### config.mk
export PLATFORM = asap7
export DESIGN_NAME = instr_fetch
export DESIGN_NICKNAME = d
export VERILOG_FILES = /design/src/rtl/instr_fetch_pkg.sv /design/src/rtl/pc_reg.sv /design/src/rtl/instr_fetch.sv
export SDC_FILE = /design/constraint.sdc
export NUM_CORES = 1
export LEC_CHECK = 0
export BUFFER_PORTS_ARGS = -buffer_cell BUFx3_ASAP7_75t_R
export CAP_MARGIN = 10
export CORE_ASPECT_RATIO = 2
export CORE_MARGIN = 1
export CORE_UTILIZATION = 40
export CORNER = WC
export DETAILED_ROUTE_END_ITERATION = 10
export PLACE_DENSITY = 0.65
export SETUP_SLACK_MARGIN = 10.0
export SYNTH_ARGS = -nofsm -noshare
export SYNTH_HDL_FRONTEND = slang
export SYNTH_SLANG_ARGS = --single-unit
### constraint.sdc
# times in ps, capacitances in fF
create_clock -name clk -period 1500 [get_ports clk]
set_clock_uncertainty 15 [all_clocks]
set_input_delay 225 -clock clk [delete_from_list [all_inputs] [get_ports clk]]
set_output_delay 225 -clock clk [all_outputs]
set_load 0.5 [all_outputs]
### src/rtl/instr_fetch_pkg.sv
// Shared definitions for the instruction fetch stage: FSM encoding,
// instruction size and the reset value of the instruction register.
package instr_fetch_pkg;

    localparam logic [1:0] ST_BOOT   = 2'd0;
    localparam logic [1:0] ST_RUN    = 2'd1;
    localparam logic [1:0] ST_HALTED = 2'd2;

    localparam logic [31:0] INSTR_BYTES = 32'd4;
    localparam logic [31:0] NOP_INSTR   = 32'h0000_0000;

    function automatic logic is_aligned(input logic [31:0] addr);
        return (addr[1:0] == 2'b00);
    endfunction

endpackage

### src/rtl/pc_reg.sv
// Program counter: sequential increment or load of a redirect target,
// asynchronously reset to RESET_PC.
module pc_reg
    import instr_fetch_pkg::*;
#(
    parameter logic [31:0] RESET_PC = 32'h0000_0000
) (
    input  logic        clk,
    input  logic        rst_n,
    input  logic        advance,
    input  logic        load,
    input  logic [31:0] load_pc,
    output logic [31:0] pc
);

    logic [31:0] pc_next;

    // A load always wins over a sequential advance.
    always_comb begin
        pc_next = pc;
        if (load) begin
            pc_next = load_pc;
        end else if (advance) begin
            pc_next = pc + INSTR_BYTES;
        end
    end

    always_ff @(posedge clk or negedge rst_n) begin
        if (!rst_n) begin
            pc <= RESET_PC;
        end else begin
            pc <= pc_next;
        end
    end

endmodule

### src/rtl/instr_fetch.sv
// Instruction fetch stage: one-cycle ROM fetch into a valid/ready output
// register, with redirect, halt and sticky misalignment handling.
module instr_fetch
    import instr_fetch_pkg::*;
#(
    parameter logic [31:0] RESET_PC       = 32'h0000_0000,
    parameter int          ROM_WORDS_LOG2 = 10
) (
    input  logic        clk,
    input  logic        rst_n,
    output logic [31:0] rom_address,
    input  logic [31:0] rom_data,
    output logic        rom_read_en,
    output logic        rom_ce,
    input  logic        redirect_valid,
    input  logic [31:0] redirect_pc,
    input  logic        halt,
    output logic        out_valid,
    input  logic        out_ready,
    output logic [31:0] out_instr,
    output logic [31:0] out_pc,
    output logic        misalign_err
);

    logic [1:0]  state_reg, state_next;
    logic        valid_reg, valid_next;
    logic [31:0] instr_reg, instr_next;
    logic [31:0] opc_reg, opc_next;
    logic        err_reg, err_next;
    logic        pc_advance, pc_load;
    logic [31:0] pc;
    logic        transfer, slot_free;
    logic        unused_pc_bits;

    pc_reg #(
        .RESET_PC (RESET_PC)
    ) u_pc_reg (
        .clk     (clk),
        .rst_n   (rst_n),
        .advance (pc_advance),
        .load    (pc_load),
        .load_pc (redirect_pc),
        .pc      (pc)
    );

    assign transfer  = valid_reg && out_ready;
    assign slot_free = !valid_reg || out_ready;

    always_comb begin
        state_next = state_reg;
        valid_next = valid_reg;
        instr_next = instr_reg;
        opc_next   = opc_reg;
        err_next   = err_reg;
        pc_advance = 1'b0;
        pc_load    = 1'b0;
        case (state_reg)
            ST_BOOT: begin
                state_next = ST_RUN;
            end
            ST_RUN: begin
                if (redirect_valid) begin
                    // Any redirect squashes the held instruction; a bad target stops the core for good.
                    valid_next = 1'b0;
                    if (is_aligned(redirect_pc)) begin
                        pc_load = 1'b1;
                        if (halt) begin
                            state_next = ST_HALTED;
                        end
                    end else begin
                        err_next   = 1'b1;
                        state_next = ST_HALTED;
                    end
                end else if (halt) begin
                    state_next = ST_HALTED;
                    if (transfer) begin
                        valid_next = 1'b0;
                    end
                end else if (slot_free) begin
                    instr_next = rom_data;
                    opc_next   = pc;
                    valid_next = 1'b1;
                    pc_advance = 1'b1;
                end
            end
            ST_HALTED: begin
                if (transfer) begin
                    valid_next = 1'b0;
                end
                if (!halt && !err_reg) begin
                    state_next = ST_RUN;
                end
            end
            default: begin
                state_next = ST_BOOT;
            end
        endcase
    end

    always_ff @(posedge clk or negedge rst_n) begin
        if (!rst_n) begin
            state_reg <= ST_BOOT;
            valid_reg <= 1'b0;
            instr_reg <= NOP_INSTR;
            opc_reg   <= 32'h0000_0000;
            err_reg   <= 1'b0;
        end else begin
            state_reg <= state_next;
            valid_reg <= valid_next;
            instr_reg <= instr_next;
            opc_reg   <= opc_next;
            err_reg   <= err_next;
        end
    end

    assign rom_ce      = (state_reg == ST_RUN);
    assign rom_read_en = rom_ce && slot_free;

    // Word address bits beyond the ROM depth are tied low; the bus is idle outside RUN.
    for (genvar gi = 0; gi < 32; gi++) begin : g_rom_addr
        if ((gi < ROM_WORDS_LOG2) && (gi < 30)) begin : g_used
            assign rom_address[gi] = pc[gi+2] & rom_ce;
        end else begin : g_zero
            assign rom_address[gi] = 1'b0;
        end
    end

    assign unused_pc_bits = ^pc;

    assign out_valid    = valid_reg;
    assign out_instr    = instr_reg;
    assign out_pc       = opc_reg;
    assign misalign_err = err_reg;

endmodule

==> results.txt, run 1 <==
- Port Buf Inserts: 144
- Share of the clock period used by the worst path after layout: 45.5%
- Area of the die: 247 µm²
- The net count of the finished layout is 838.
* Wire length on M4: 137 µm
* Total of warnings raised by yosys: 1
- Of the cells placed in the final design, the portion with a size suffix greater than 1 is 34.4%.
- Number of antenna repair diodes: 0
- Number of rows created at floorplan: 70
* Max Clock Freq: 1470 MHz
- The synthesized design contains 96 register bits.
- Wire length of the first global-routing pass: 2.69 mm
* Clock tree from TritonCTS: built
* Floorplan Core Area: 181 µm²
- Critical Path AT: 443 ps
- In the routed design, unresolved DRC markers number 0.
* Lkg Pwr: 0.920 µW
- Worst path slowest cell: DFFASRHQNx1_ASAP7_75t_R
- Number of distinct library cells after synthesis: 31
- The finished layout holds 914 standard cells, fillers aside.
- Area of the multi-input gates: 29.0 µm²
- By area the synthesized netlist is led by DFFASRHQNx1_ASAP7_75t_R (49%), AO21x1_ASAP7_75t_R (7.2%), INVx1_ASAP7_75t_R (5.9%).
* RD Place Congestion: 0.530
- Synthesized area: 74.0 µm²
- Setup violations remaining at the end of the flow were counted as 0.
* Cell total after placement: 898
* Worst supply voltage drop on vdd: 890 µV
- Each instance of the synthesized netlist takes up on average 0.135 µm².
- Floorplan die width: 11.6 µm
- DP Worst Slack: 802 ps
* Cells after Synth: 548
* Buffer depth of the longest clock path: 2
* WHS: 68.7 ps
* Setup repair after global routing missed its margin: false
- For this configuration, the core starts out at a cell density of 41.0%.
* List of cells traversed by the critical path: INVx1, NAND2x1, NOR2x1, BUFx3
- The H-tree was split into 3 levels.
* Tightest slew margin relative to the limit: 13.9%
* Post-cts hold buffer count: 0
- Counting the fill cells in the layout gives 1,010.
- Category of the worst setup path launch point: flip-flop
- Across the run, the number of max-cap violations was 0.
- In this run the vertical extent of the chip is 21.2 µm.
* Type of destination of the critical path: primary output
* Sum Neg Setup Slack: 0 ps
* Min Tclk post-route: 683 ps
- M3 Wirelength: 918 µm
- The area growth from synthesis to layout is 26.8%.
- Detail Route Antenna Nets: 0
- Outcome: finished, final reports clean
- The register with the most flip-flops in the layout has 32 of them.
- Number of detailed-routing iterations run before antenna repair: 4
* Category of the critical setup timing path: flip-flop to primary output
- DRT M2 WL: 575 µm
- Overall track demand over capacity in global routing: 8.47%
* Half-perimeter wire length of the detailed placement result: 1.27 mm
- Clock latency at the later pin of the worst-skew pair: 98 ps
- Of all nets on the critical path, the largest fanout is 13.
* Leading area contributor after synthesis: DFFASRHQNx1_ASAP7_75t_R
- Sequential cell area in the final layout: 36.4 µm²
* Path class of the lowest-slack min-delay path: flip-flop to flip-flop
- After the first detailed-routing iteration, the DRC count stood at 183.
- The number of global-route vias before repair was 5,554.
- The routed layout has 5,552 vias.
- Top flip-flop cell by instance count after synthesis: DFFASRHQNx1_ASAP7_75t_R
- Share of flip-flops with an asynchronous set or reset after synthesis: 100%
- The top cell type by area accounts for 49.2% of the synthesized area.
- Via density per instance: 6.07
- After global routing the overflow that remains totals 0.
- Clock root buffer master: BUFx4_ASAP7_75t_R
* I/O pin count: 169
- The final hold violation count was 0.
- Data on the critical path is required at its endpoint by 1260 ps.
- Entering global routing, the biggest net connects 120 pins.
* DR WL/cell: 1.88 µm
- Clock input transition at the sequential cells of the worst setup and hold paths: 43 ps
* Count of pins over their slew limit: 0
- In this run the power density over the cells is 2760 mW/mm².
* Delay of the slowest critical-path stage: 124 ps
- The clock net in this run drives a total of 96 sinks.
- CTS Buf Count: 9
- Worst Tran Pin Value: 275 ps
* Post-CTS repair timing setup buffer count: 0
* Number of cells upsized or downsized after cts: 0
- Proportion of synthesized chip area in sequential cells: 49.2%
* Worst setup margin: 817 ps
* Aggregate routed wire length: 1.72 mm
[cell usage in the layout, fill, tap and decap left out, types with 4 or more instances in the layout]
cell type / synthesis / layout
OR2x2_ASAP7_75t_R: 13 / 13
INVx1_ASAP7_75t_R: 99 / 99
AND4x1_ASAP7_75t_R: 4 / 4
AO221x1_ASAP7_75t_R: 14 / 14
NAND2x1_ASAP7_75t_R: 32 / 32
OR3x1_ASAP7_75t_R: 16 / 16
OR5x1_ASAP7_75t_R: 6 / 6
BUFx4_ASAP7_75t_R: 0 / 10
NOR2x1_ASAP7_75t_R: 18 / 18
OR4x1_ASAP7_75t_R: 14 / 14
XOR2x2_ASAP7_75t_R: 5 / 5
DFFASRHQNx1_ASAP7_75t_R: 96 / 96
AO32x1_ASAP7_75t_R: 6 / 6
AO21x1_ASAP7_75t_R: 61 / 61
BUFx3_ASAP7_75t_R: 2 / 144
AND2x2_ASAP7_75t_R: 42 / 42
TIELOx1_ASAP7_75t_R: 1 / 24
AND3x1_ASAP7_75t_R: 9 / 9
OA21x2_ASAP7_75t_R: 38 / 38
TIEHIx1_ASAP7_75t_R: 1 / 96
[metrics by stage]
step / utilization (%) / cell area (µm²) / power, µW
2_1_floorplan: - / 79.2 / 183
3_3_place_gp: 51.0 / 92.0 / 225
3_5_place_dp: 51.0 / 92.0 / 226
4_1_cts: 51.9 / 93.8 / 261
5_1_grt: 51.9 / 93.8 / 270
6_report: 51.9 / 93.8 / 259
[per-layer routing]
| layer | up-vias | global-route usage [%] | part of all wire (%) |
|---|---|---|---|
| M5 | 0 | 3.50 | 5.2 |
| M3 | 328 | 18.5 | 53 |
| M1 | 2080 | - | - |
| M4 | 102 | 2.99 | 8.0 |
| M7 | - | 0 | 0 |
| M6 | 0 | 0 | 0 |
| M2 | 3042 | 16.2 | 33 |
[cells in the mapped netlist, types with 2 or more instances]
cell type                count
NOR2x1_ASAP7_75t_R          18
XOR2x2_ASAP7_75t_R           5
OA21x2_ASAP7_75t_R          38
AO221x1_ASAP7_75t_R         14
DFFASRHQNx1_ASAP7_75t_R     96
AND4x1_ASAP7_75t_R           4
OAI22x1_ASAP7_75t_R          3
AOI21x1_ASAP7_75t_R          3
INVx1_ASAP7_75t_R           99
NAND2x1_ASAP7_75t_R         32
OR4x1_ASAP7_75t_R           14
AND3x1_ASAP7_75t_R           9
OR3x1_ASAP7_75t_R           16
AND5x1_ASAP7_75t_R           3
AO21x1_ASAP7_75t_R          61
OR5x1_ASAP7_75t_R            6
BUFx2_ASAP7_75t_R           53
AND2x2_ASAP7_75t_R          42
AO32x1_ASAP7_75t_R           6
XNOR2x2_ASAP7_75t_R          2
BUFx3_ASAP7_75t_R            2
OR2x2_ASAP7_75t_R           13
[kinds of logic (layout without fill, tap and decap cells)]
group                  count (synthesis)  in the layout  share of synthesized area (%)
other                                  2            120                          0.118
AO/OA/AOI/OAI                        130            130                           18.2
flip-flops                            96             96                           49.2
buffers and inverters                155            263                           11.5
XOR/XNOR                               7              7                           1.52
AND/OR/NAND/NOR                      158            158                           19.5
[final timing paths]
kind	from	endpoint	slack (ps)	cells past startpoint
max in group asynchronous	rst_n	u_pc_reg.pc[13]$_DFFE_PN0P_	1108	2
max	state_reg[0]$_DFFE_PN0P_	rom_address[8]	817	4
min reg2reg	out_pc[3]$_DFFE_PN0P_	out_pc[3]$_DFFE_PN0P_	69	1
min in group asynchronous	rst_n	out_instr[30]$_DFFE_PN0P_	141	1
min	out_pc[3]$_DFFE_PN0P_	out_pc[3]$_DFFE_PN0P_	69	1
max reg2reg	state_reg[0]$_DFFE_PN0P_	u_pc_reg.pc[19]$_DFFE_PN0P_	840	6
[critical path, delay by kind of cell (launching register included)]
kind | cells | cell delay, ps
flops | 1 | 124
buf+inv | 2 | 111
simple gates | 2 | 106
[where the power goes]
part / internal (µW) / switching [µW]
Sequential: 96.1 / 20.5
Combinational: 63.6 / 42.9
Clock: 15.1 / 19.7
[final cells by class]
| type | count | share of cell area, % |
|---|---|---|
| Timing Repair Buffer | 148 | 13.8 |
| Clock inverter | 4 | 0.326 |
| Multi-Input combinational cell | 295 | 30.9 |
| Clock buffer | 12 | 1.57 |
| Sequential cell | 96 | 38.8 |
| Tap cell | 140 | 4.35 |
| Inverter | 99 | 4.62 |
| Tie cell | 120 | 5.59 |
No activity file was read; power rests on OpenSTA's default activity.
==> inputs of run 2 (changes only) <==
==> constraint.sdc (replaced) <==
# times in ps, capacitances in fF
create_clock -name clk -period 630 [get_ports clk]
set_clock_uncertainty 15 [all_clocks]
set_input_delay 94.5 -clock clk [delete_from_list [all_inputs] [get_ports clk]]
set_output_delay 94.5 -clock clk [all_outputs]
set_load 0.5 [all_outputs]
==> run 2 against run 1 <==
Against the previous run: worst hold slack got worse by 55 ps; count of clock-buffer cells in the layout unchanged; sequential share of layout area down 0.39 points; power grew 140%; via count is 1.2% higher; cell area grew 1.0%; worst setup slack worse by 720 ps; critical endpoint is now u_pc_reg.pc[21]$_DFFE_PN0P_; largest power group unchanged.
==> results.txt, run 2 (synthesis results as in run 1) <==
- Outcome: finished, final reports clean
* Commonest non-fill, non-tap cell in the layout: BUFx3_ASAP7_75t_R
* Via density per instance: 6.07 (about the same)
- TritonCTS built the clock tree.
- The count of non-filler cells in the finished layout came to 925 (+1.2%).
* Fin. Hold Viols: 0 (unchanged)
- The post-route worst setup slack came to 93.6 ps (-724 ps).
- Aggregate routed wire length: 1.74 mm (+0.81%)
- The number of cells after detailed placement came to 909 (+1.2%).
* Worst-path fanout max: 8 (-5)
* Floorplan Core Area: 181 µm² (unchanged)
- The minimum setup slack among reg-to-reg paths was 94 ps (-747 ps).
* Vertical die dimension: 21.2 µm (unchanged)
- Detailed-route via count: 5,617 (+1.2%)
* Number of flip-flops in the largest register: 32 (unchanged)
- The maximum ir drop on the vdd rail is 1640 µV (+84%).
- The clock period could shrink to 536 ps.
- Category of the worst setup path launch point: flip-flop
* PwrDens: 6530 mW/mm² (+140%)
* Fill cells: 1,027 (+1.7%)
* Half-perimeter wire length of the detailed placement result: 1.34 mm (+5.6%)
- Worst Tran Pin Value: 264 ps (-11.0 ps)
- Commonest cells after routing, fill and taps aside: BUFx3_ASAP7_75t_R (144), INVx1_ASAP7_75t_R (99), DFFASRHQNx1_ASAP7_75t_R (96), TIEHIx1_ASAP7_75t_R (96), AO21x1_ASAP7_75t_R (61)
- The number of resized instances in the post-cts repair step is 0 (unchanged).
* Post-cts hold buffer count: 0 (unchanged)
- I/O pin count: 169 (unchanged)
- Buffer depth of the longest clock path: 2 (unchanged)
* DP Worst Slack: 99.1 ps (-703 ps)
- The buffering stage count on the worst path with inverters included is 2 (unchanged).
* List of cells traversed by the critical path: OR4x1, OR4x1, BUFx2, OR5x1, INVx1, AO221x1
- From synthesis to final layout, the design area changed by 28.1%.
- The number of routed nets with antenna violations was 0 (unchanged).
* Count of pins over their slew limit: 0 (unchanged)
- The first-pass iteration count of the detailed router came to 4 (unchanged).
* Critical Path AT: 589 ps (+147 ps)
* WHS: 13.8 ps (-54.9 ps)
- Clock tree synthesis selected as its root buffer the cell BUFx4_ASAP7_75t_R.
- The worst register-to-register path ends at u_pc_reg.pc[21]$_DFFE_PN0P_.
- Share of the clock period used by the worst path after layout: 85.1%
- The global-route wire length before repair is 2.74 mm (+1.8%).
- Largest net degree at the start of global routing: 69 (-43%)
* DRC violation count after routing: 0 (unchanged)
- Overall track demand over capacity in global routing: 8.61% (+0.15 points)
- The fraction of layout cells with a size suffix above 1 was 35.3% (+0.92 points).
- The global route total overflow was 0 (unchanged).
* Vias in the first global route: 5,455 (-1.8%)
- Worst path slowest cell: DFFASRHQNx1_ASAP7_75t_R
* Delay of the slowest critical-path stage: 126 ps (+2 ps)
- The final weighted congestion of routability-driven global placement is 0.568 (+7.2%).
- The worst setup path is captured at a flip-flop.
- CTS Buf Count: 9 (unchanged)
- The cell row count was 70 (unchanged).
- CTS sink count: 96 (unchanged)
- The final setup violation count was 0 (unchanged).
- Port Buf Inserts: 144 (unchanged)
- The number of stages on the worst setup path is 6 (+2).
* Sum Neg Setup Slack: 0 ps (unchanged)
- The cell family contributing the most delay on the critical path is simple AND/OR/NAND/NOR gates.
* DR WL/cell: 1.88 µm (-0.39%)
- The count of inserted antenna diode cells came to 0 (unchanged).
* Max Clock Freq: 1860 MHz
- Area of the die: 247 µm² (unchanged)
- The count of cells along the worst register-to-register path came to 6 (unchanged).
- Crit path capture: u_pc_reg.pc[21]$_DFFE_PN0P_
- Category of the critical setup timing path: flip-flop to flip-flop
- The number of nets in the finished design was 849 (+1.3%).
* Clock input transition at the sequential cells of the worst setup and hold paths: 41 ps (-3 ps)
- RR Startpoint: u_pc_reg.pc[2]$_DFFE_PN0P_
* Post-CTS repair timing setup buffer count: 0 (unchanged)
- The starting density of the core came to 41.0% (unchanged).
- The most critical setup path has its startpoint at u_pc_reg.pc[2]$_DFFE_PN0P_.
* Clock latency at the later pin of the worst-skew pair: 97 ps (about the same)
- The total number of H-tree levels was 3 (unchanged).
- Data required, critical path: 683 ps (-577 ps)
* Tightest slew margin relative to the limit: 17.4% (+3.5 points)
- The end-of-flow core utilization was 52.5% (+0.52 points).
- The number of max-capacitance violations reported is 0 (unchanged).
- DRC marker count from the first detailed-route iteration: 193 (+5.5%)
- Setup repair after global routing left no endpoint under its margin.
- Cell with the most instances on the worst path: OR4x1_ASAP7_75t_R
* Path class of the lowest-slack min-delay path: input port to flip-flop
- Floorplan die width: 11.6 µm (unchanged)
- The leakage power of the design is 0.943 µW (+2.5%).
-- run 2: changes by cell type in the layout (fill, tap and decap cells not counted) --
cell,delta
BUFx6f_ASAP7_75t_R,+2
BUFx2_ASAP7_75t_R,+9
-- run 2: how the worst min path moves through the flow --
stage,startpoint,to,slack [ps],depth (start not counted)
2_1_floorplan,rst_n,misalign_err$_DFFE_PN0P_,51,0
3_3_place_gp,out_pc[3]$_DFFE_PN0P_,out_pc[3]$_DFFE_PN0P_,70,1
3_5_place_dp,out_pc[3]$_DFFE_PN0P_,out_pc[3]$_DFFE_PN0P_,70,1
4_1_cts,redirect_pc[3],u_pc_reg.pc[3]$_DFFE_PN0P_,9,2
5_1_grt,redirect_pc[3],u_pc_reg.pc[3]$_DFFE_PN0P_,4,2
6_report,redirect_pc[3],u_pc_reg.pc[3]$_DFFE_PN0P_,14,2
-- run 2: cell type report --
type                    count  area, µm²  share of cell area [%]
inverters                  99       4.33                    4.57
tie cells                 120       5.25                    5.54
clock buffers              12       1.47                    1.55
multi-input cells         295       29.0                    30.6
clock inverters             4      0.306                   0.323
flip-flops and latches     96       36.4                    38.4
repair buffers            159       13.9                    14.7
well taps                 140       4.08                    4.31
-- run 2: power breakdown --
part | total, µW | internal [µW] | switching (µW)
sequential | 271 | 229 | 41.9
combinational | 265 | 154 | 110
clock | 83.1 | 35.9 | 47.2
-- run 2: layer usage --
layer | wire length [µm] | GRT usage (%) | up-vias
M6 | 0 | 0 | 0
M3 | 925 | 18.8 | 354
M4 | 138 | 2.63 | 103
M7 | 0 | 0 | -
M1 | - | - | 2102
M5 | 95 | 3.79 | 0
M2 | 576 | 16.7 | 3058
-- run 2: worst reg2reg max path, stage by stage (launching register included) --
cell and delay, ps:
DFFASRHQNx1_ASAP7_75t_R 126, OR4x1_ASAP7_75t_R 98, OR4x1_ASAP7_75t_R 94, BUFx2_ASAP7_75t_R 57
OR5x1_ASAP7_75t_R 74, INVx1_ASAP7_75t_R 16, AO221x1_ASAP7_75t_R 29
-- run 2: metrics by stage --
step	area (µm²)	power [µW]
floorplan	79.2	434
global placement	93.0	539
detailed placement	93.0	542
CTS	94.8	625
global route	94.8	645
finish	94.8	619
==> inputs of run 3 (changes only) <==
--- a/config.mk
+++ b/config.mk
@@ -14,6 +14,7 @@
 export DETAILED_ROUTE_END_ITERATION = 10
 export PLACE_DENSITY = 0.65
 export SETUP_SLACK_MARGIN = 10.0
+export SLEW_MARGIN = 20
 export SYNTH_ARGS = -nofsm -noshare
 export SYNTH_HDL_FRONTEND = slang
 export SYNTH_SLANG_ARGS = --single-unit
==> constraint.sdc (replaced) <==
# times in ps, capacitances in fF
create_clock -name clk -period 660 [get_ports clk]
set_clock_uncertainty 15 [all_clocks]
set_input_delay 99 -clock clk [delete_from_list [all_inputs] [get_ports clk]]
set_output_delay 99 -clock clk [all_outputs]
set_load 0.5 [all_outputs]
==> run 3 against run 2 <==
Against the previous run: combinational power decreased by 5%; count of clock-buffer cells in the layout unchanged; core utilization up 0.25 points; power is 4.6% lower; sequential cell count unchanged; via count fell by 0.50%; clock power decreased by 6.3%; maximum frequency decreased by 3.2%; sequential power decreased by 4%; first-iteration DRC count fell by 6.7%; final cell count grew 0.11%; sequential share of layout area decreased by 0.18 points; largest power group unchanged.
==> results.txt, run 3 (synthesis results as in run 1) <==
- The fraction of layout cells with a size suffix above 1 was 35.4% (+0.082 points).
* Largest net degree at the start of global routing: 65 (-5.8%)
* Detailed-route via count: 5,589 (-0.50%)
- Cell with the most instances on the worst path: OR4x1_ASAP7_75t_R
- The die extent in x came to 11.6 µm (unchanged).
* Worst path slowest cell: DFFASRHQNx1_ASAP7_75t_R
- Type of destination of the critical path: flip-flop
- Initial core utilization: 41.0% (unchanged)
* Worst path top cell family by delay: simple AND/OR/NAND/NOR gates
* Critical path depth: 5 (-1)
- The number of buffers created by CTS came to 9 (unchanged).
- The number of global-route vias before repair was 5,507 (+0.95%).
* Number of flip-flops in the largest register: 32 (unchanged)
- The worst setup path is of the flip-flop to flip-flop kind.
* Commonest cells after routing, fill and taps aside: BUFx3_ASAP7_75t_R (145), INVx1_ASAP7_75t_R (99), DFFASRHQNx1_ASAP7_75t_R (96), TIEHIx1_ASAP7_75t_R (96), AO21x1_ASAP7_75t_R (61)
- Delay of the slowest critical-path stage: 125 ps (about the same)
* DRC violation count after routing: 0 (unchanged)
* PwrDens: 6200 mW/mm² (-5.1%)
- Clock root buffer master: BUFx4_ASAP7_75t_R
* R2R cell count: 5 (-1)
- From synthesis to final layout, the design area changed by 28.7%.
- The buffering stage count on the worst path with inverters included is 0 (-2).
* Floorplan Core Area: 181 µm² (unchanged)
* Number of rows created at floorplan: 70 (unchanged)
- STA classifies the critical path startpoint as a flip-flop.
* Buffer depth of the longest clock path: 2 (unchanged)
* # setup viols final: 0 (unchanged)
- RD Place Congestion: 0.543 (-4.4%)
- The number of routed nets with antenna violations came to 0 (unchanged).
- Path class of the lowest-slack min-delay path: input port to flip-flop
- The final worst-path cycle share is 83.9% (-1.2 points).
* Number of detailed-routing iterations run before antenna repair: 4 (unchanged)
- The overall die area is 247 µm² (unchanged).
- The count of buffers inserted at the top-level ports came to 144 (unchanged).
- Tightest slew margin relative to the limit: 48.1% (+31 points)
- The highest clock rate came to 1800 MHz (-3.2%).
- The overall routed net length was 1.76 mm (+1.4%).
* Commonest non-fill, non-tap cell in the layout: BUFx3_ASAP7_75t_R
* Data required, critical path: 739 ps (+56 ps)
- Worst Tran Pin Value: 166 ps (-98.2 ps)
* I/O pin count: 169 (unchanged)
- The clock transition at the registers of the reported paths was 41 ps (about the same).
* Sum Neg Setup Slack: 0 ps (unchanged)
* Overall track demand over capacity in global routing: 8.66% (+0.044 points)
- CTS sink count: 96 (unchanged)
- TritonCTS built the clock tree.
- The end-of-flow core utilization is 52.7% (+0.25 points).
- Half-perimeter wire length of the detailed placement result: 1.31 mm (-1.9%)
- DRC marker count from the first detailed-route iteration: 180 (-6.7%)
- Fin. Hold Viols: 0 (unchanged)
* Min-Delay Path Depth: 2 (unchanged)
- Critical Path AT: 633 ps (+44 ps)
* Final nets: 850 (+0.12%)
- The per-cell via count in the routed design is 6.04 (-0.61%).
- The overall die height was 21.2 µm (unchanged).
* Max-cap violations: 0 (unchanged)
* Number of antenna repair diodes: 0 (unchanged)
- Outcome: finished, final reports clean
* Clock latency at the later pin of the worst-skew pair: 99 ps (+2 ps)
- The global-route wire length before repair was 2.73 mm (-0.44%).
- The number of max-slew violations in the final report is 0 (unchanged).
- Traced cell by cell, the critical path runs through OR4x1, OR4x1, OR4x1, OA211x2, AO221x1.
- Setup repair after global routing left no endpoint under its margin.
- The shortest period the worst path allows was 554 ps (+17.6 ps).
- Worst supply voltage drop on vdd: 1480 µV (-9.7%)
- The largest fanout on the critical path came to 12 (+4).
* DR WL/cell: 1.90 µm (+1.3%)
- The total number of H-tree levels came to 3 (unchanged).
- Global-route congestion overflow total: 0 (unchanged)
- Lkg Pwr: 0.949 µW (+0.74%)
==> run 3: changes by cell type in the layout (fill, tap and decap cells not counted) <==
cell                 change
BUFx6f_ASAP7_75t_R       -2
BUFx3_ASAP7_75t_R        +1
BUFx5_ASAP7_75t_R        +1
BUFx10_ASAP7_75t_R       +1
BUFx16f_ASAP7_75t_R      +2
BUFx4f_ASAP7_75t_R       +1
BUFx8_ASAP7_75t_R        -2
BUFx2_ASAP7_75t_R        -1
==> run 3: where the power goes <==
group,switching (µW),total [µW],internal [µW]
registers,41.2,260,218
clock network,45.5,77.9,32.4
logic,105,252,147
==> run 3: worst register-to-register path: stages (launching register included) <==
cell,delay [ps]
DFFASRHQNx1_ASAP7_75t_R,125
OR4x1_ASAP7_75t_R,98
OR4x1_ASAP7_75t_R,117
OR4x1_ASAP7_75t_R,86
OA211x2_ASAP7_75t_R,61
AO221x1_ASAP7_75t_R,49
==> run 3: metal layers <==
metal | global-route usage [%] | up-vias | routed length, µm
M7 | 0 | - | 0
M6 | 0 | 0 | 0
M5 | 3.63 | 0 | 89
M4 | 2.92 | 90 | 150
M3 | 18.6 | 341 | 919
M2 | 17.1 | 3054 | 602
M1 | - | 2104 | -
==> run 3: final cells by class <==
| cell class | instances | area [µm²] |
|---|---|---|
| repair buffers | 160 | 14.5 |
| fillers | 1023 | 85.4 |
| clock inverters | 4 | 0.306 |
| well taps | 140 | 4.08 |
| flip-flops and latches | 96 | 36.4 |
| clock buffers | 12 | 1.40 |
| inverters | 99 | 4.33 |
| multi-input cells | 295 | 29.0 |
| tie cells | 120 | 5.25 |
==> run 3: repair_timing <==
item / CTS / global route
setup buffers: 0 / 0
hold endpoints to repair: 0 / 7
hold buffers: 0 / 2
gates resized for setup: 0 / 0
==> run 3: worst paths after layout <==
path                            slack, ps                           to                        from
max in group asynchronous             481       out_pc[20]$_DFFE_PN0P_                       rst_n
worst min-delay path                   16   u_pc_reg.pc[3]$_DFFE_PN0P_              redirect_pc[3]
min in group asynchronous              27    out_instr[29]$_DFFE_PN0P_                       rst_n
worst max register to register        106  u_pc_reg.pc[28]$_DFFE_PN0P_  u_pc_reg.pc[2]$_DFFE_PN0P_
worst min register to register         69        out_pc[3]$_DFFE_PN0P_       out_pc[3]$_DFFE_PN0P_
worst max-delay path                  106  u_pc_reg.pc[28]$_DFFE_PN0P_  u_pc_reg.pc[2]$_DFFE_PN0P_
==> run 3: per-stage QoR <==
stage,std cells,cell area (µm²),total power [µW],hold WS (ps),worst slack (ps)
2_1_floorplan,666,79.2,415,55.8,158
3_3_place_gp,904,92.5,512,69.4,120
3_5_place_dp,904,92.5,516,70.3,112
4_1_cts,920,94.2,593,11.3,105
5_1_grt,926,95.2,614,7.00,89.1
6_report,926,95.2,590,15.5,106
